## config.mk

```make
export PLATFORM = asap7
export DESIGN_NAME = adder_seq
export DESIGN_NICKNAME = d
export VERILOG_FILES = /design/src/rtl/adder_seq_pkg.sv /design/src/rtl/byte_adder_ci.sv /design/src/rtl/adder_seq.sv
export SDC_FILE = /design/constraint.sdc
export NUM_CORES = 1
export LEC_CHECK = 0
export ABC_AREA = 1
export BUFFER_PORTS_ARGS = -buffer_cell BUFx2_ASAP7_75t_R
export CORE_UTILIZATION = 57
export CORNER = BC
export CTS_CLUSTER_DIAMETER = 30
export DETAILED_ROUTE_END_ITERATION = 8
export GPL_TIMING_DRIVEN = 0
export HOLD_SLACK_MARGIN = 15.0
export PLACE_DENSITY = 0.82
export SLEW_MARGIN = 25
export SYNTH_ARGS = -nofsm -noshare
export SYNTH_HDL_FRONTEND = slang
export SYNTH_SLANG_ARGS = --single-unit
```

## constraint.sdc

```tcl
# times in ps, capacitances in fF
create_clock -name clk -period 455 [get_ports clk]
set_input_delay 45.5 -clock clk [delete_from_list [all_inputs] [get_ports clk]]
set_output_delay 45.5 -clock clk [all_outputs]
set_load 2 [all_outputs]
```

## src/rtl/adder_seq_pkg.sv

```systemverilog
//------------------------------------------------------------------------------
// adder_seq_pkg : shared types and constants for the sequential byte adder
// Revision      : 1.0
//------------------------------------------------------------------------------
`default_nettype none

package adder_seq_pkg;

  typedef enum logic [1:0] {
    IDLE = 2'd0,
    RUN  = 2'd1,
    DONE = 2'd2
  } state_t;

  localparam logic OP_ADD = 1'b0;
  localparam logic OP_SUB = 1'b1;

  localparam int BYTE_W = 8;

endpackage

`default_nettype wire

```

## src/rtl/byte_adder_ci.sv

```systemverilog
//------------------------------------------------------------------------------
// byte_adder_ci : 8-bit combinational adder with carry-in and carry-out
// Revision      : 1.0
//------------------------------------------------------------------------------
`default_nettype none

module byte_adder_ci (
  output logic [7:0] s,
  output logic       cout,
  input  logic [7:0] a,
  input  logic [7:0] b,
  input  logic       cin
);

  assign {cout, s} = {1'b0, a} + {1'b0, b} + {8'b0, cin};

endmodule

`default_nettype wire

```

## src/rtl/adder_seq.sv

```systemverilog
//------------------------------------------------------------------------------
// adder_seq : multi-cycle add/subtract reusing one byte adder, LSB byte first.
//             Subtract support enabled by defining ADDER_SEQ_SUB_EN.
// Revision  : 1.0
//------------------------------------------------------------------------------
`default_nettype none

module adder_seq
  import adder_seq_pkg::*;
#(
  parameter int WIDTH = 32
) (
  input  logic             clk,
  input  logic             reset,
  input  logic             i_start,
  input  logic             i_op,
  input  logic [WIDTH-1:0] i_a,
  input  logic [WIDTH-1:0] i_b,
  output logic             o_busy,
  output logic             o_done,
  output logic [WIDTH-1:0] o_result,
  output logic             o_cout,
  output logic             o_ovf
);

  localparam int NB    = WIDTH / BYTE_W;
  localparam int IDX_W = (NB > 1) ? $clog2(NB) : 1;

  state_t             r_state;
  state_t             w_state_nx;
  logic [WIDTH-1:0]   r_a;
  logic [WIDTH-1:0]   r_b;
  logic               r_carry;
  logic [IDX_W-1:0]   r_idx;
  logic [WIDTH-1:0]   r_result;
  logic               r_cout;
  logic               r_ovf;

  logic               w_accept;
  logic               w_last;
  logic [WIDTH-1:0]   w_b_eff;
  logic               w_cin;
  logic [BYTE_W-1:0]  w_a_byte;
  logic [BYTE_W-1:0]  w_b_byte;
  logic [BYTE_W-1:0]  w_s;
  logic               w_c;

`ifdef ADDER_SEQ_SUB_EN
  // Two's-complement subtract: invert B and inject carry-in of one.
  assign w_b_eff = (i_op == OP_SUB) ? ~i_b : i_b;
  assign w_cin   = (i_op == OP_SUB);
`else
  logic w_unused_op;
  assign w_unused_op = i_op;
  assign w_b_eff     = i_b;
  assign w_cin       = 1'b0;
`endif

  assign w_accept = i_start && ((r_state == IDLE) || (r_state == DONE));
  assign w_last   = (r_idx == IDX_W'(NB - 1));
  assign w_a_byte = r_a[r_idx*BYTE_W +: BYTE_W];
  assign w_b_byte = r_b[r_idx*BYTE_W +: BYTE_W];

  byte_adder_ci u_byte_adder (
    .s    (w_s),
    .cout (w_c),
    .a    (w_a_byte),
    .b    (w_b_byte),
    .cin  (r_carry)
  );

  always_ff @(posedge clk) begin
    if (reset) r_state <= IDLE;
    else       r_state <= w_state_nx;
  end

  always_comb begin
    w_state_nx = r_state;
    case (r_state)
      IDLE:    if (i_start) w_state_nx = RUN;
      RUN:     if (w_last)  w_state_nx = DONE;
      DONE:    w_state_nx = i_start ? RUN : IDLE;
      default: w_state_nx = IDLE;
    endcase
  end

  always_ff @(posedge clk) begin
    if (reset) begin
      r_a      <= '0;
      r_b      <= '0;
      r_carry  <= 1'b0;
      r_idx    <= '0;
      r_result <= '0;
      r_cout   <= 1'b0;
      r_ovf    <= 1'b0;
    end else if (w_accept) begin
      r_a      <= i_a;
      r_b      <= w_b_eff;
      r_carry  <= w_cin;
      r_idx    <= '0;
      r_result <= '0;
      r_cout   <= 1'b0;
      r_ovf    <= 1'b0;
    end else if (r_state == RUN) begin
      r_result[r_idx*BYTE_W +: BYTE_W] <= w_s;
      r_carry                          <= w_c;
      if (w_last) begin
        r_cout <= w_c;
        // Signed overflow: like-signed operands yield an opposite-signed sum.
        r_ovf  <= (r_a[WIDTH-1] == r_b[WIDTH-1]) && (w_s[BYTE_W-1] != r_a[WIDTH-1]);
      end else begin
        r_idx <= r_idx + 1'b1;
      end
    end
  end

  assign o_busy   = (r_state == RUN);
  assign o_done   = (r_state == DONE);
  assign o_result = r_result;
  assign o_cout   = r_cout;
  assign o_ovf    = r_ovf;

endmodule

`default_nettype wire

```

After elaboration in Yosys (flattened, before gate mapping):

Index checks and enable logic that the tools add are counted.

* register bits: 103
* input port bits: 68
* output and inout port bits: 36
* word-level logic and storage cells: 37

* add/subtract/negate cells: 4
* equal/unequal tests: 7
* shifts and indexed selects: 4
* muxes and demuxes: 5
* bitwise logic cells: 1
* reductions and logical operators: 8

Operators with widths (number)
* $shiftx 32x6->8: 2
* $neg 5->34: 1
* $shift 8x34->32 const A: 1
* $shiftx 8x34->32: 1
* $bwmux 32: 1
* $add 8x8->9: 1
* $add 9x1->9: 1
* $pmux 2 s3: 1
* $reduce_and 2->1: 3
* $eq 2x2->1 const B: 2
* $mux 2: 2
* $add 2x1->2 const B: 1
* $eq 2x1->1 const B: 1
* $logic_and 1x1->1: 2
* $logic_not 2->1: 1
* $ne 2x1->1 const B: 1
* $ne 2x2->1 const B: 1
* $reduce_or 2->1: 1
* $eq 1x1->1: 1
* $logic_or 1x1->1: 1
* $mux 1: 1
* $ne 1x1->1: 1
* $not 1->1: 1

Depth between registers and ports, before layout:

* depth after elaboration: 5
* depth in mapped cells: 17
* gate-level depth less buffers: 15

Hierarchy:

From an unflattened synthesis, not the netlist that was laid out.

* cells, all modules: 630
* area, all modules: 81.531 um^2

By module, submodules not included
* adder_seq: instances 1, cells each 552, area each 72.987 um^2, seq. area each 30.035 um^2
* byte_adder_ci: instances 1, cells each 78, area each 8.544 um^2, seq. area each 0.000 um^2

Least setup slack after synthesis:

No wires, ideal clock.

* path type: flip-flop to flip-flop
* start point: reg r_idx[0]
* end point: reg r_result[14] (netlist: o_result[14])
* setup time: 15.2 ps
* data arrival time: 328.3 ps
* required time: 439.8 ps
* slack: 111.5 ps
* cell stages (with the launch flop): 15
* path buffers: 1
* period minus slack after synthesis: 343.5 ps
* cells stage by stage: DFFHQNx1 -> BUFx12f -> NOR2x1 -> INVx1 -> OA22x2 -> OA21x2 -> OA21x2 -> FAx1 -> FAx1 -> INVx1 -> AND3x1 -> OAI21x1 -> OAI21x1 -> XOR2x2 -> AOI21x1

* word-level cells in the longest chain between the ends: 5
* elaborated cells on any way between the ends: 8
* classes of those cells: 3 x add/sub; 4 x shift; 1 x mux

RTL lines
* from (decl): RTL line adder_seq.sv:34 `logic [IDX_W-1:0] r_idx;`
* from (signal assigned): RTL line adder_seq.sv:112 `r_idx <= r_idx + 1'b1;`
* $shiftx 32x6->8 (on tied branches): RTL line adder_seq.sv:61, adder_seq.sv:62
* $add 8x8->9: RTL line byte_adder_ci.sv:15 `assign {cout, s} = {1'b0, a} + {1'b0, b} + {8'b0, cin};`
* $add 9x1->9: RTL line byte_adder_ci.sv:15
* $shiftx 8x34->32: RTL line adder_seq.sv:105 `r_result[r_idx*BYTE_W +: BYTE_W] <= w_s;`
* $bwmux 32 (*): RTL line adder_seq.sv:105
* to (signal, indexed assignment): RTL line adder_seq.sv:105
* to (decl): RTL line adder_seq.sv:35 `logic [WIDTH-1:0] r_result;`

Every way passes the cells marked *; elsewhere a longest branch is shown, timed or not.
A chain may end at the register's enable or synchronous reset.

Final worst setup path:

* start point: reg r_idx[0]
* end point: reg r_result[6] (netlist: o_result[6])

Same word-level chain as after synthesis.

==> summary.txt <==
Final layout
  – Flip-flop and latch area: 30.0 um2
  – Diode count: 0
  – P&R area growth vs syn: 20.9%
  – Share of post-route cells with drive strength above 1: 50.0%
  – FILL cells: 663
  – Final #Nets: 833
  – Design Area, Final: 92.4 um2
  – Area occupied by multi-input gates: 39.5 um2

Place
  – Placement Setup Slack: 85.2 ps
  – Hpwl dp: 1.19 mm
  – Gp weighted congestion: 0.540
  – Placed Area: 86.3 um2
  – IO buf count: 102

Routing
  – M4 Wirelength: 137 um
  – DRT Pass-1 Iters: 4
  – Vias/cell: 6.55
  – DRT Wirelength: 1.54 mm
  – M2 Wirelength: 568 um
  – Routed Antenna Nets: 0
  – Wire length per cell: 1.81 um
  – Initial DRC Count: 103
  – WL M3: 779 um
  – Via Count: 5584
  – Drc violations: 0

Synthesis
  – Post-synth top area share: 39.3%
  – Most common flop cell mapped by yosys: DFFHQNx1
  – Register area share after synthesis: 39.3%
  – Compound-gate portion of the synthesized area: 29.3%
  – Xor/xnor share of the synthesized area: 2.96%
  – Post-synth top cells: 103 x DFFHQNx1, 80 x OA21x2, 72 x NAND2x1
  – Adder-cell share of the synthesized area: 0.534%
  – Async SR Flop Fraction: 0%
  – Main combinational cell family by area after synthesis: compound AO/OA/AOI/OAI gates
  – Top-count cell post-synth: DFFHQNx1
  – Post-synthesis simple-gate area fraction: 19.0%
  – FF+latch count, synth: 103
  – Synth area leaders: DFFHQNx1 39%, OA21x2 11%, NAND2x1 8.2%
  – Synth Warn #: 1
  – Synthesized area per cell: 0.130 um2
  – Cell variety after synth: 32
  – Post-synth top area cell: DFFHQNx1
  – Synthesized cell area: 76.4 um2
  – Post-Syn Instances: 586
  – Synth Net Count: 656

Clock tree
  – CTS tree: done
  – Setup bufs post-CTS: 0
  – Clk root buf: BUFx4
  – Skew-Pair Late Insertion Delay: 51 ps
  – Num CTS Buffers: 9
  – Sink Count: 103
  – H-tree depth: 3
  – Hold-fix buffers, CTS: 64
  – Reg clk slew, reported paths: 24 ps
  – Post-CTS sizing: 0
  – Clock Tree Buf Depth: 2

STA
  – Final setup viols: 0
  – Tcrit/Tclk final: 81.2%
  – Final Critical Period: 369 ps
  – Setup Skew: 3.72 ps
  – Setup slack after layout: 85.6 ps
  – Fmax: 2710 MHz
  – Relative slew slack: 70.3%
  – Final hold vios: 0
  – Unrepaired setup endpoints after global routing: false
  – Actual slew at the worst max-slew pin: 95.2 ps
  – Max-slew violations: 0
  – TNS Setup: 0 ps

Global routing
  – Largest net degree at the start of global routing: 17
  – Total gr overflow: 0
  – Vias in the first global route: 5494
  – First-pass GRT wire length: 2.53 mm
  – GRT Total Usage: 10.7%

Power and ir drop
  – Clk pwr share: 23.0%
  – Sw Share: 30.9%
  – Pwr Density: 8140 mW/mm2
  – Leakage power: 0.0598 uW
  – Gate power share: 26.4%
  – Sw power: 233 uW
  – Internal power: 519 uW
  – Peak supply drop: 3.05 mV
  – Flop pwr share: 50.6%

Job
  – Max-Cap Viols: 0

Floorplanning
  – Area of the core: 130 um2
  – FP Rows: 42
  – Die Span X: 13.6 um
  – Initial Utilization: 58.6%
  – Die area: 184 um2
  – Chip Height: 13.6 um
  – # IOs: 104

Critical path
  – RR Endpoint: o_result[6]$_SDFFE_PP0P_
  – Req. time, crit path: 496 ps
  – Flop2flop setup slack: 86 ps
  – Crit path cell chain: BUFx12f > NOR2x1 > INVx1 > OA22x2 > OA21x2 > OA21x2 > FAx1 > FAx1 > INVx1 > AND3x1 > OAI21x1 > OAI21x1 > XOR2x2 > AOI21x1
  – CP max-delay cell: DFFHQNx1
  – Worst Path Arrival: 411 ps
  – Setup Crit Path Kind: flip-flop to flip-flop
  – Max FO, Critical Path: 10
  – CP endpoint kind: flip-flop
  – Critical Path Start Type: flip-flop
  – Slowest stage delay, CP: 57 ps
  – RR Startpoint: r_idx[0]$_SDFFE_PP0P_
  – Worst r2r path cells: 14

Min path
  – Cells on Worst Hold Path: 3
  – Hold path startpoint: i_a[31]
  – End of the worst hold path: r_a[31]$_SDFFE_PP0P_
  – Hold WC Path Type: primary input to flip-flop

Status
  – Status: finished, final reports clean
## logic make-up (layout without fill, tap and decap cells)
| group | after synthesis | count (layout) |
|---|---|---|
| simple gates | 155 | 155 |
| fa+ha+maj | 2 | 2 |
| flops | 103 | 103 |
| xor+xnor | 14 | 14 |
| buf+inv | 109 | 291 |
| compound gates | 203 | 203 |
## layer usage
metal	track usage (%)	up-vias
M1	-	2273
M2	23.4	2934
M3	22.4	315
M4	2.99	60
M5	3.49	2
M6	0	0
M7	0	-
## layout by cell type (no fill, tap or decap), drive strengths merged
cell	instances
BUF	208
DFFHQN	103
INV	83
OA21	80
NAND2	80
NOR2	58
OA211	47
OAI21	30
AOI21	18
AO21	14
AND2	10
XOR2	10
AO22	8
XNOR2	4
NAND3	3
AND3	3
AOI22	2
OA22	2
FA	2
OAI22	1
NOR3	1
AO32	1
## critical path: cells and delay by family (launching register included)
family | cells | cell delay, ps
AO/OA/AOI/OAI | 6 | 84
adder cells (fa/ha/maj) | 2 | 77
buffers and inverters | 3 | 62
flip-flops | 1 | 57
AND/OR/NAND/NOR | 2 | 50
XOR/XNOR | 1 | 29
## worst max path at each step
stage / cells past startpoint / start / slack, ps / end
6_report: 14 / r_idx[0]$_SDFFE_PP0P_ / 86 / o_result[6]$_SDFFE_PP0P_
5_1_grt: 14 / r_idx[0]$_SDFFE_PP0P_ / 73 / o_result[6]$_SDFFE_PP0P_
4_1_cts: 14 / r_idx[0]$_SDFFE_PP0P_ / 86 / o_result[6]$_SDFFE_PP0P_
3_5_place_dp: 14 / r_idx[0]$_SDFFE_PP0P_ / 85 / o_result[14]$_SDFFE_PP0P_
3_3_place_gp: 14 / r_idx[0]$_SDFFE_PP0P_ / 86 / o_result[14]$_SDFFE_PP0P_
2_1_floorplan: 14 / r_idx[0]$_SDFFE_PP0P_ / 111 / o_result[14]$_SDFFE_PP0P_
## power by group through the flow
stage               logic, uW  registers, uW  clock network, uW
floorplan                 154            392                  0
global placement          184            394                  0
detailed placement        186            394                  0
CTS                       198            381                174
global route              207            382                183
finish                    198            381                173
## area by class of cell
class	count	share of cell area (%)
buffer	32	3.57
clock buffer	10	1.07
clock inverter	6	0.474
inverter	77	3.80
multi-input combinational	374	42.8
sequential	103	32.5
tap	84	2.65
timing repair buffer	166	13.1
## registers in the layout, indices dropped and copies added, names as in the netlist
register	cells
o_cout	1
r_carry	1
r_a	32
o_result	32
o_ovf	1
r_state	2
r_b	32
r_idx	2
## through the flow
step	hold WS (ps)	instances	total power [uW]	utilization, %
2_1_floorplan	35.5	586	547	-
3_3_place_gp	36.6	772	578	66.1
3_5_place_dp	36.7	772	580	66.1
4_1_cts	18.3	852	753	70.8
5_1_grt	17.2	852	772	70.8
6_report	19.2	852	752	70.8
No activity file was read; power rests on OpenSTA's default activity.
